## src/rtl/buzzer_seq_player.sv

```systemverilog
// buzzer_seq_player: note sequencer front-end for a piezo buzzer.
// Accepts one note command per valid/ready handshake. Each note is played as
// a square wave for an exact number of duration ticks, followed by a fixed
// silent gap. Half-periods come from a 16-entry table (cycles at 50 MHz),
// shifted right by the octave field at accept time.
//
// Ports:
//   FPGA_CLK    system clock
//   FPGA_RST_N  asynchronous active-low reset
//   cmd_valid   command present
//   cmd_ready   block can accept a command (IDLE and no abort)
//   cmd_note    note index into the half-period table
//   cmd_octave  half-period right-shift count
//   cmd_dur     note length in ticks (0 = complete immediately, no tone)
//   cmd_rest    1 = silent note of the same duration
//   abort       stop the current note at the next edge, no done pulse
//   mute        level gate on beep; timing and tone phase keep running
//   busy        FSM not idle
//   done        one-cycle pulse when a note and its gap complete
//   beep        registered buzzer drive
module buzzer_seq_player #(
    parameter int unsigned CLK_HZ    = 50000000,
    parameter int unsigned TICK_HZ   = 1000,
    parameter int unsigned NOTE_W    = 4,
    parameter int unsigned DUR_W     = 8,
    parameter int unsigned GAP_TICKS = 10,
    parameter int unsigned DIV_W     = 22
) (
    input  logic              FPGA_CLK,
    input  logic              FPGA_RST_N,
    input  logic              cmd_valid,
    output logic              cmd_ready,
    input  logic [NOTE_W-1:0] cmd_note,
    input  logic [1:0]        cmd_octave,
    input  logic [DUR_W-1:0]  cmd_dur,
    input  logic              cmd_rest,
    input  logic              abort,
    input  logic              mute,
    output logic              busy,
    output logic              done,
    output logic              beep
);

    localparam int unsigned TICK_DIV_RAW = CLK_HZ / TICK_HZ;
    localparam int unsigned TICK_DIV     = (TICK_DIV_RAW < 1) ? 1 : TICK_DIV_RAW;
    localparam int unsigned PRE_W        = (TICK_DIV > 1) ? $clog2(TICK_DIV) : 1;
    localparam int unsigned GAP_W        = (GAP_TICKS > 0) ? $clog2(GAP_TICKS + 1) : 1;

    typedef enum logic [1:0] {
        S_IDLE = 2'd0,
        S_TONE = 2'd1,
        S_GAP  = 2'd2
    } state_e;

    // Half-period lookup; indexes beyond the table yield 0 (silent note).
    function automatic logic [DIV_W-1:0] hp_lookup(input logic [NOTE_W-1:0] note);
        logic [15:0] hp;
        int unsigned idx;
        idx = 32'(note);
        case (idx)
            0:       hp = 16'd28409;
            1:       hp = 16'd25329;
            2:       hp = 16'd23900;
            3:       hp = 16'd21294;
            4:       hp = 16'd18968;
            5:       hp = 16'd17908;
            6:       hp = 16'd15943;
            7:       hp = 16'd14204;
            8:       hp = 16'd12658;
            9:       hp = 16'd11944;
            10:      hp = 16'd10642;
            11:      hp = 16'd9480;
            12:      hp = 16'd8950;
            13:      hp = 16'd7971;
            14:      hp = 16'd7102;
            15:      hp = 16'd6327;
            default: hp = 16'd0;
        endcase
        return DIV_W'(hp);
    endfunction

    state_e            state_q, state_d;
    logic [DIV_W-1:0]  hp_q, hp_d;
    logic [DIV_W-1:0]  tone_q, tone_d;
    logic              phase_q, phase_d;
    logic              rest_q, rest_d;
    logic [DUR_W-1:0]  dur_q, dur_d;
    logic [GAP_W-1:0]  gap_q, gap_d;
    logic [PRE_W-1:0]  pre_q, pre_d;
    logic              zero_q, zero_d;
    logic              beep_q, beep_d;
    logic              done_q, done_d;

    logic              tick_wrap;
    logic              tone_wrap;
    logic              phase_next;
    logic [PRE_W-1:0]  pre_next;
    logic              accept;

    assign cmd_ready = (state_q == S_IDLE) & ~abort;
    assign busy      = (state_q != S_IDLE);
    assign done      = done_q;
    assign beep      = beep_q;

    // State register and datapath registers.
    always_ff @(posedge FPGA_CLK or negedge FPGA_RST_N) begin
        if (!FPGA_RST_N) begin
            state_q <= S_IDLE;
            hp_q    <= '0;
            tone_q  <= '0;
            phase_q <= 1'b0;
            rest_q  <= 1'b0;
            dur_q   <= '0;
            gap_q   <= '0;
            pre_q   <= '0;
            zero_q  <= 1'b0;
            beep_q  <= 1'b0;
            done_q  <= 1'b0;
        end else begin
            state_q <= state_d;
            hp_q    <= hp_d;
            tone_q  <= tone_d;
            phase_q <= phase_d;
            rest_q  <= rest_d;
            dur_q   <= dur_d;
            gap_q   <= gap_d;
            pre_q   <= pre_d;
            zero_q  <= zero_d;
            beep_q  <= beep_d;
            done_q  <= done_d;
        end
    end

    // Next-state and output logic.
    always_comb begin
        state_d = state_q;
        hp_d    = hp_q;
        tone_d  = tone_q;
        phase_d = phase_q;
        rest_d  = rest_q;
        dur_d   = dur_q;
        gap_d   = gap_q;
        pre_d   = pre_q;
        zero_d  = 1'b0;
        beep_d  = 1'b0;
        done_d  = 1'b0;

        tick_wrap  = (pre_q == PRE_W'(TICK_DIV - 1));
        pre_next   = tick_wrap ? '0 : pre_q + PRE_W'(1);
        // hp==0 never wraps, so the phase stays low and beep stays silent
        tone_wrap  = (hp_q != '0) && (tone_q == hp_q - DIV_W'(1));
        phase_next = phase_q ^ tone_wrap;
        accept     = cmd_valid & ~abort;

        unique case (state_q)
            S_IDLE: begin
                // zero-length note completes one cycle after its accept edge
                done_d = zero_q;
                if (accept) begin
                    hp_d    = hp_lookup(cmd_note) >> cmd_octave;
                    dur_d   = cmd_dur;
                    rest_d  = cmd_rest;
                    pre_d   = '0;
                    tone_d  = '0;
                    phase_d = 1'b0;
                    if (cmd_dur == '0) begin
                        zero_d = 1'b1;
                    end else begin
                        state_d = S_TONE;
                    end
                end
            end

            S_TONE: begin
                if (abort) begin
                    state_d = S_IDLE;
                end else begin
                    pre_d   = pre_next;
                    phase_d = phase_next;
                    tone_d  = (tone_wrap || (hp_q == '0)) ? '0 : tone_q + DIV_W'(1);
                    if (tick_wrap) begin
                        dur_d = dur_q - DUR_W'(1);
                        if (dur_q == DUR_W'(1)) begin
                            if (GAP_TICKS > 0) begin
                                state_d = S_GAP;
                                gap_d   = GAP_W'(GAP_TICKS);
                                pre_d   = '0;
                            end else begin
                                state_d = S_IDLE;
                                done_d  = 1'b1;
                            end
                        end
                    end
                    // beep is forced low on the edge that leaves TONE
                    if (state_d == S_TONE) begin
                        beep_d = phase_next & ~rest_q & ~mute & (hp_q != '0);
                    end
                end
            end

            S_GAP: begin
                if (abort) begin
                    state_d = S_IDLE;
                end else begin
                    pre_d = pre_next;
                    if (tick_wrap) begin
                        gap_d = gap_q - GAP_W'(1);
                        if (gap_q == GAP_W'(1)) begin
                            state_d = S_IDLE;
                            done_d  = 1'b1;
                        end
                    end
                end
            end

            default: begin
                state_d = S_IDLE;
            end
        endcase
    end

endmodule

```

## config.mk

```make
export PLATFORM = ihp-sg13g2
export DESIGN_NAME = buzzer_seq_player
export DESIGN_NICKNAME = d
export VERILOG_FILES = /design/src/rtl/buzzer_seq_player.sv
export SDC_FILE = /design/constraint.sdc
export NUM_CORES = 1
export LEC_CHECK = 0
export ABC_CLOCK_PERIOD_IN_PS = 2450
export BUFFER_PORTS_ARGS = -buffer_cell sg13g2_buf_1
export CAP_MARGIN = 15
export CORE_UTILIZATION = 25
export CTS_CLUSTER_DIAMETER = 200
export CTS_CLUSTER_SIZE = 5
export DETAILED_ROUTE_END_ITERATION = 16
export PLACE_DENSITY_LB_ADDON = 0.1
export SYNTH_ARGS = -nofsm -noshare
export SYNTH_HDL_FRONTEND = slang
export SYNTH_SLANG_ARGS = --single-unit
```

## constraint.sdc

```tcl
create_clock -name FPGA_CLK -period 2.45 [get_ports FPGA_CLK]
set_input_delay 0.245 -clock FPGA_CLK [delete_from_list [all_inputs] [get_ports FPGA_CLK]]
set_output_delay 0.245 -clock FPGA_CLK [all_outputs]
set_load 0.005 [all_outputs]
```

==> run summary, run 1 <==
critical path class: flop to flop
failing checks: max-fanout violations
final slew viol count: 0
Syn Std Cell Area: 9590 sq um
pwr dens: 351 nW/um^2
post-synthesis mux area share: 2.84%
area fraction in compound gates after synthesis: 17.5%
Final ANT Viol Nets: 0
Peak Freq: 508 MHz
post-route setup TNS: 0 ns
hpwl dp: 16.8 mm
area grow syn2layout: 9.59%
clock transition at the registers of the reported paths: 0.03 ns
cell row count: 51
largest net degree at the start of global routing: 17
Skew-Pair Late Insertion Delay: 0.30 ns
Yosys top cell by area: dfrbpq_1
post-synthesis net count: 724
Worst EP required: 2.62 ns
cts bufs inserted: 17
crit path cell chain: or4_1 -> nor3_1 -> mux2_1 -> a221oi_1 -> nand4_1 -> a21oi_1 -> buf_1 -> nor2_1
Final Skew: 0.00594 ns
DP Cell Count: 731
# DRC: 0
sequential share of the synthesized area: 36.8%
DP Area: 9720 sq um
pins over their fanout limit: 1
Via Count: 5017
Area contributors post-synth: dfrbpq_1, o21ai_1, nor2_1
hold path startpoint: cmd_rest
worst vdd ir: 6.95 mV
register-to-register setup slack: 0.48 ns
Max Cap Viol: 0
post-synth cell types: 32
Detailed Route Iter0 Violations: 311
RSZ-0062 raised after global routing: no
commonest non-fill, non-tap cells in the layout: nor2_1, o21ai_1, buf_1
Final Hold Viols: 0
First-pass DRT Iterations: 4
xor/xnor share of the synthesized area: 7.11%
Bufs and invs on worst path: 1
Die ar.: 53300 sq um
Worst R2R Start: hp_q[0]
WHS: 0.161 ns
wire per inst: 28.1 um
Synth Warn #: 1
number of top-level pins: 24
via/cell ratio: 6.64
Seq cells post-synth: 72
Hold Path Sink: rest_q
part of the cycle the worst path needs: 80.4%
Main synth FF type: dfrbpq_1
Initial Util: 25.5%
largest family of logic cells by synthesized area: simple AND/OR/NAND/NOR gates
Post-CTS Setup Bufs: 0
Final setup viols: 0
simple-gate share of the synthesized area: 28.7%
routability congestion estimate: 0.471
core area: 37700 sq um
first-pass GRT wire length: 33.7 mm
CTS tree: built
initial antenna violation count: 0
Worst path slowest cell: or4_1
FF-to-FF path depth: 8
hold path cells: 2
Synth top area share: 36.8%
slew margin rel.: 83.8%
final net count: 770
vias in the first global route: 5138
crit path time final: 1.97 ns
clock buffer depth: 2
CTS Root Cell: buf_8
GR Util All Layers: 5.40%
critical path endpoint category: flop
Worst path max stage delay: 0.30 ns
status: finished, violations left
Post-Route WL: 21.3 mm
post-synthesis cell count: 704
Lkg Pwr: 1730 nW
top cell family by delay on the critical path: simple AND/OR/NAND/NOR gates
share of layout cells above drive strength 1: 3.44%
Design Area, Final: 10500 sq um
PostCTS Resize Cnt: 0
Die Span Y: 231 um
most common cell after layout, fill and taps aside: nor2_1
# Taps: 0
# H-tree levels: 4
number of diodes: 0
grt total ovfl: 0
worst slew pin tran: 0.406 ns
final non-filler cell total: 756
worst hold path class: input pin to flop
CTS Sinks: 72
critical-path maximum fanout: 8
Critical R2R Capture: tone_q[12]
Data arrival, critical path: 2.14 ns
Hold-fix buffers, CTS: 0
PortBufs: 23
Mean Syn Cell Area: 13.6 sq um
Die X: 231 um
Startpoint Class: flop
==> synthesized netlist by cell type, types with 4 or more instances <==
cell / instances
xnor2_1: 26
a21oi_1: 39
nor2b_1: 16
buf_4: 4
or3_1: 6
a22oi_1: 26
inv_1: 30
o21ai_1: 85
and4_1: 4
a221oi_1: 10
a21o_1: 9
buf_2: 7
nor4_2: 4
nor4_1: 9
buf_1: 47
nand4_1: 19
nand3b_1: 4
nor2_1: 89
or4_1: 6
mux2_1: 15
xor2_1: 21
nand2b_1: 21
nor3_1: 26
and2_1: 12
nand2_1: 58
dfrbpq_1: 72
nand3_1: 25
or2_1: 7
==> power by group <==
part,total [mW],switching [mW],internal [mW]
clock,1.41,0.421,0.986
sequential,1.83,0.0900,1.74
combinational,0.455,0.265,0.190
==> layout make-up <==
type | instances | area, sq um
repair buffers | 87 | 637
inverters | 30 | 163
multi-input cells | 542 | 5390
fillers | 2598 | 27100
clock inverters | 8 | 43.5
clock buffers | 17 | 749
flip-flops and latches | 72 | 3530
==> sequential cells by signal, summed over array words and instances, names as in the netlist <==
| signal | flops |
|---|---|
| tone_q | 22 |
| pre_q | 16 |
| hp_q | 15 |
| dur_q | 8 |
| gap_q | 4 |
| state_q | 2 |
| beep | 1 |
| done | 1 |
| phase_q | 1 |
| rest_q | 1 |
| zero_q | 1 |
==> worst max-delay path by stage <==
stage | start | to | slack (ns) | depth (start not counted)
finish | hp_q[0] | tone_q[12] | 0.48 | 8
global route | hp_q[0] | tone_q[12] | 0.27 | 8
CTS | hp_q[0] | tone_q[12] | 0.46 | 8
detailed placement | hp_q[0] | tone_q[7] | 0.45 | 8
global placement | hp_q[0] | tone_q[9] | 0.49 | 8
floorplan | hp_q[0] | tone_q[10] | 0.81 | 11
==> layer usage <==
layer   share of wire [%]  vias up  routed length, um  global-route usage, %
Metal2                 51     2312              10800                   13.4
Metal1                  -     2591                  -                      -
Metal4                4.3        0                915                      0
Metal5                  0        -                  0                      0
Metal3                 45      114               9530                   8.73
==> logic make-up (layout without fill, tap and decap cells) <==
| kind of cell | after synthesis | in the layout |
|---|---|---|
| flip-flops | 72 | 72 |
| buffers and inverters | 90 | 142 |
| multiplexers | 15 | 15 |
| AO/OA/AOI/OAI | 170 | 170 |
| AND/OR/NAND/NOR | 310 | 310 |
| XOR/XNOR | 47 | 47 |
==> per-stage QoR <==
stage / util, % / power [mW] / setup WS (ns)
4_1_cts: 27.9 / 3.73 / 0.460
2_1_floorplan: - / 2.17 / 0.814
3_3_place_gp: 25.8 / 2.30 / 0.492
6_report: 27.9 / 3.69 / 0.480
5_1_grt: 27.9 / 3.85 / 0.269
3_5_place_dp: 25.8 / 2.30 / 0.455
Note: power is estimated with default switching activity, not from simulation.
==> run 2, diff against run 1 <==
- ABC_CLOCK_PERIOD_IN_PS: 2450 -> 1780
- clock period: 2.45 -> 1.78 ns (I/O delays scaled with it)
==> run 2 against run 1 <==
The run still ends with max-fanout violations unresolved. Register-to-register slack worse by 0.35 ns. Power up 38%. Final cell count up 3.2%. Sequential power up 37%. Worst hold slack worse by 0.072 ns. Non-clock buffer count up 24. Clock-buffer cell count unchanged. Routed wire length up 2.0%. Maximum frequency up 19%. Cell area up 2.5%.
==> run summary, run 2 (synthesis gave the netlist of run 1 again) <==
FF-to-FF path depth: 10 (+2)
Die X: 231 um (unchanged)
clock transition at the registers of the reported paths: 0.03 ns (about the same)
Clock Power Share: 37.8% (-0.3 points)
# DRC: 0 (unchanged)
core area: 37700 sq um (unchanged)
grt total ovfl: 0 (unchanged)
Data arrival, critical path: 1.83 ns (-0.31 ns)
Tot Pwr: 5.11 mW (+38%)
clock buffer depth: 2 (unchanged)
Biggest register: tone_q
Final Skew: 0.00714 ns (+0.00120 ns)
critical path endpoint category: flop
hpwl dp: 17.4 mm (+3.7%)
Pint: 4.04 mW (+38%)
CTS Sinks: 72 (unchanged)
initial antenna violation count: 0 (unchanged)
cell row count: 51 (unchanged)
Crit. Startpoint: hp_q[5]
DP Area: 9920 sq um (+2.0%)
Final setup viols: 0 (unchanged)
Psw: 1.08 mW (+39%)
Via Count: 5169 (+3.0%)
Initial Util: 25.5% (unchanged)
Lkg Pwr: 1720 nW (-0.88%)
final net count: 794 (+3.1%)
# Taps: 0 (unchanged)
area grow syn2layout: 12.3%
Seq pwr share: 49.0% (-0.6 points)
Peak Freq: 605 MHz (+19%)
first-pass GRT wire length: 34.6 mm (+2.6%)
critical-path maximum fanout: 8 (unchanged)
number of top-level pins: 24 (unchanged)
commonest non-fill, non-tap cells in the layout: buf_1, nor2_1, o21ai_1
wire per inst: 27.8 um (-1.2%)
via/cell ratio: 6.63 (-0.14%)
number of diodes: 0 (unchanged)
Detailed Route Iter0 Violations: 266 (-14%)
First-pass DRT Iterations: 5 (+1)
largest net degree at the start of global routing: 17 (unchanged)
Worst R2R Start: hp_q[5]
CTS tree: built
Die Span Y: 231 um (unchanged)
failing checks: max-fanout violations
Design Area, Final: 10800 sq um (+2.5%)
share of layout cells above drive strength 1: 4.74% (+1.3 points)
cts bufs inserted: 17 (unchanged)
Worst EP required: 1.96 ns (-0.66 ns)
GR Util All Layers: 5.53% (+0.13 points)
Final Hold Viols: 0 (unchanged)
vias in the first global route: 5325 (+3.6%)
slew margin rel.: 85.6% (+1.7 points)
Largest register FFs: 22 (unchanged)
PortBufs: 23 (unchanged)
CTS Root Cell: buf_8
status: finished, violations left
pwr dens: 475 nW/um^2 (+35%)
worst vdd ir: 29.1 mV (+320%)
Critical Path Sink: tone_q[8]
# H-tree levels: 4 (unchanged)
routability congestion estimate: 0.470 (-0.21%)
worst hold path class: input pin to flop
crit path time final: 1.65 ns (-0.317 ns)
pins over their fanout limit: 1 (unchanged)
most common cell after layout, fill and taps aside: buf_1
part of the cycle the worst path needs: 92.8% (+12 points)
final slew viol count: 0 (unchanged)
Die ar.: 53300 sq um (unchanged)
Max Cap Viol: 0 (unchanged)
Top Registers: tone_q: 22 flops, pre_q: 16 flops, hp_q: 15 flops
Startpoint Class: flop
register-to-register setup slack: 0.13 ns (-0.35 ns)
Post-Route WL: 21.7 mm (+2.0%)
switching share of total power: 21.0% (+0.040 points)
Skew-Pair Late Insertion Delay: 0.30 ns (about the same)
critical path class: flop to flop
Critical R2R Capture: tone_q[8]
Final ANT Viol Nets: 0 (unchanged)
setup ws final: 0.128 ns (-0.353 ns)
Place WS: -0.0369 ns (-0.491 ns)
worst slew pin tran: 0.362 ns (-0.0434 ns)
Logic pwr share: 13.2% (+0.9 points)
run 2: changes by cell type in the layout (fill, tap and decap cells not counted), moves of 2 or more:
cell   previous run  this run
buf_1            84       100
buf_2             3         6
buf_4             0         3
buf_8             1         3
run 2: cell type report:
cell class / instances / area [sq um]
Fill cell: 2601 / 26900
Clock inverter: 8 / 43.5
Timing Repair Buffer: 111 / 871
Clock buffer: 17 / 749
Inverter: 30 / 163
Sequential cell: 72 / 3530
Multi-Input combinational cell: 542 / 5420
run 2: how the worst min path moves through the flow:
stage,from,end,slack (ns),depth (start not counted)
final,cmd_rest,rest_q,0.09,2
after global routing,cmd_rest,rest_q,0.07,2
after CTS,cmd_dur[5],dur_q[5],0.08,3
after detailed placement,phase_q,phase_q,0.29,2
after global placement,phase_q,phase_q,0.29,2
after floorplan,zero_q,done,0.27,2
run 2: critical path, cell delays in order (launching register included):
cell and delay [ns]:
dfrbpq_1 0.21, or4_1 0.24, nor3_2 0.14, mux2_1 0.19
a221oi_1 0.17, nand4_1 0.14, buf_2 0.11, a21oi_2 0.08
buf_8 0.10, buf_2 0.12, nor2_1 0.05
run 2: power by group through the flow:
stage	Combinational, mW	Sequential [mW]	Clock, mW
6_report	0.673	2.51	1.93
5_1_grt	0.759	2.53	2.05
4_1_cts	0.668	2.51	1.97
3_5_place_dp	0.666	2.53	0
3_3_place_gp	0.669	2.53	0
2_1_floorplan	0.504	2.48	0
run 2: metrics by stage:
| step | TNS, ns | cells | utilization (%) | hold slack [ns] |
|---|---|---|---|---|
| 2_1_floorplan | 0 | 704 | - | 0.265 |
| 3_3_place_gp | 0 | 751 | 26.3 | 0.289 |
| 3_5_place_dp | -0.335 | 751 | 26.3 | 0.290 |
| 4_1_cts | 0 | 776 | 28.5 | 0.0813 |
| 5_1_grt | -0.0556 | 780 | 28.6 | 0.0670 |
| 6_report | 0 | 780 | 28.6 | 0.0884 |
run 2: timing repair:
action,in CTS,in global routing
hold buffers,0,0
setup buffers,0,4
pin swaps,0,11
resized for setup,1,2
gates cloned,0,0
setup endpoints to repair,8,17
run 2: routing by layer:
layer   vias up  GRT usage (%)  wire (um)
Metal1     2646              -          -
Metal5        -              0          0
Metal4        0              0        809
Metal2     2388           13.7      11100
Metal3      135           8.88       9730
==> run 3, diff against run 2 <==
- CORE_MARGIN: not set -> 20
==> run 3 against run 2 <==
The run still ends with max-fanout violations unresolved. Sequential power about the same. Clock skew increased by 0.0015 ns. Power grew 0.38%. Worst setup slack lost 0.026 ns. Worst hold slack better by 0.0079 ns. First-iteration DRC count is 5.6% higher. Global-route usage shrank 0.066 points. Final cell count rose by 1.7%. Clock power about the same. Routed wire length grew 1.4%. Critical path depth rose by 2.
==> run summary, run 3 (synthesis gave the netlist of run 1 again) <==
status: finished, violations left
failing checks: max-fanout violations
Largest register FFs: 22 (unchanged)
Via Count: 5170 (+0.019%)
Lkg Pwr: 1710 nW (-0.55%)
number of top-level pins: 24 (unchanged)
cell row count: 51 (unchanged)
Final ANT Viol Nets: 0 (unchanged)
Metal2 Wirelength: 11.1 mm (-0.31%)
cts bufs inserted: 17 (unchanged)
routability congestion estimate: 0.485 (+3.3%)
Peak Freq: 596 MHz (-1.5%)
# DRC: 0 (unchanged)
Biggest register: tone_q
most common cell after layout, fill and taps aside: buf_1
hpwl dp: 17.6 mm (+1.6%)
Design Area, Final: 10900 sq um (+0.94%)
CTS tree: built
pwr dens: 472 nW/um^2 (-0.56%)
Post-Route WL: 22.0 mm (+1.4%)
area grow syn2layout: 13.3%
initial antenna violation count: 0 (unchanged)
Worst EP required: 1.96 ns (about the same)
commonest non-fill, non-tap cells in the layout: buf_1, nor2_1, o21ai_1
Skew-Pair Late Insertion Delay: 0.30 ns (about the same)
critical-path maximum fanout: 8 (unchanged)
slew margin rel.: 88.5% (+3.0 points)
DP Area: 10000 sq um (+1.1%)
vias in the first global route: 5302 (-0.43%)
Top Registers: tone_q: 22 flops, pre_q: 16 flops, hp_q: 15 flops
final core occ: 28.9% (+0.27 points)
critical path endpoint category: flop
CTS Sinks: 72 (unchanged)
setup ws final: 0.102 ns (-0.0260 ns)
worst slew pin tran: 0.288 ns (-0.0745 ns)
Final setup viols: 0 (unchanged)
part of the cycle the worst path needs: 94.3% (+1.5 points)
Final Skew: 0.00867 ns (+0.00153 ns)
# H-tree levels: 4 (unchanged)
Place WS: 0.00699 ns (+0.0439 ns)
final net count: 807 (+1.6%)
Die X: 236 um (+2.2%)
largest net degree at the start of global routing: 17 (unchanged)
GR Util All Layers: 5.46% (-0.066 points)
Data arrival, critical path: 1.86 ns (+0.03 ns)
worst vdd ir: 8.85 mV (-70%)
Hold-fix buffers, CTS: 0 (unchanged)
Die Span Y: 236 um (+2.2%)
via/cell ratio: 6.52 (-1.6%)
Metal3 WL: 9.78 mm (+0.59%)
crit path time final: 1.68 ns (+0.0260 ns)
share of layout cells above drive strength 1: 5.30% (+0.55 points)
core area: 37700 sq um (unchanged)
Detailed Route Iter0 Violations: 281 (+5.6%)
WL Metal4: 1.08 mm (+34%)
Die ar.: 55600 sq um (+4.4%)
Initial Util: 25.5% (unchanged)
final slew viol count: 0 (unchanged)
PortBufs: 23 (unchanged)
worst hold path class: input pin to flop
First-pass DRT Iterations: 4 (-1)
pins over their fanout limit: 1 (unchanged)
CTS Root Cell: buf_8
clock buffer depth: 2 (unchanged)
# Taps: 0 (unchanged)
first-pass GRT wire length: 34.6 mm (about the same)
number of diodes: 0 (unchanged)
grt total ovfl: 0 (unchanged)
critical path class: flop to flop
Max Cap Viol: 0 (unchanged)
clock transition at the registers of the reported paths: 0.03 ns (about the same)
Startpoint Class: flop
wire per inst: 27.7 um (-0.30%)
Final Hold Viols: 0 (unchanged)
==> run 3: cell types whose count changed in the layout (fill, tap and decap cells not counted), sizes merged <==
| cell | change |
|---|---|
| buf | +13 |
==> run 3: metal layers <==
| metal | track usage, % | part of all wire, % |
|---|---|---|
| Metal4 | 0.134 | 4.9 |
| Metal2 | 13.5 | 51 |
| Metal5 | 0 | 0 |
| Metal3 | 8.76 | 45 |
==> run 3: cell type report <==
cell class | instances | area, sq um
fillers | 2608 | 26800
multi-input cells | 542 | 5430
flip-flops and latches | 72 | 3530
repair buffers | 124 | 962
clock buffers | 17 | 749
inverters | 30 | 163
clock inverters | 8 | 43.5
==> run 3: power breakdown <==
| group | total [mW] | internal, mW | switching (mW) |
|---|---|---|---|
| clock network | 1.94 | 1.36 | 0.581 |
| registers | 2.51 | 2.40 | 0.116 |
| logic | 0.682 | 0.291 | 0.391 |
==> run 3: timing repair <==
item | 4_1_cts | 5_1_grt
endpoints found under the hold margin | 0 | 0
endpoints found under the setup margin | 0 | 16
resized for setup | 0 | 4
setup buffers | 0 | 2
==> run 3: metrics by stage <==
step / hold WS (ns) / TNS (ns) / instances / total power, mW
floorplan: 0.265 / 0 / 704 / 2.99
global placement: 0.283 / 0 / 766 / 3.21
detailed placement: 0.286 / 0 / 766 / 3.21
CTS: 0.0668 / 0 / 791 / 5.17
global route: 0.0703 / -0.0996 / 793 / 5.36
finish: 0.0963 / 0 / 793 / 5.13
==> run 3: final timing paths <==
path | start | slack (ns) | cells past startpoint | end
setup reg to reg | hp_q[0] | 0.10 | 12 | tone_q[6]
max in group asynchronous | FPGA_RST_N | 1.05 | 4 | tone_q[16]
min in group asynchronous | FPGA_RST_N | 0.16 | 1 | pre_q[15]
hold reg to reg | hp_q[1] | 0.29 | 2 | hp_q[1]
setup / recovery | hp_q[0] | 0.10 | 12 | tone_q[6]
hold / removal | mute | 0.1 | 4 | beep
==> run 3: critical path: stages, from the launching register on <==
cell,delay [ns]
dfrbpq_1,0.19
or4_1,0.26
buf_1,0.13
nor4_2,0.17
buf_1,0.12
o21ai_1,0.05
nand4_1,0.07
nand4_1,0.12
buf_2,0.11
a21oi_2,0.08
buf_8,0.11
buf_1,0.10
nor2_1,0.05
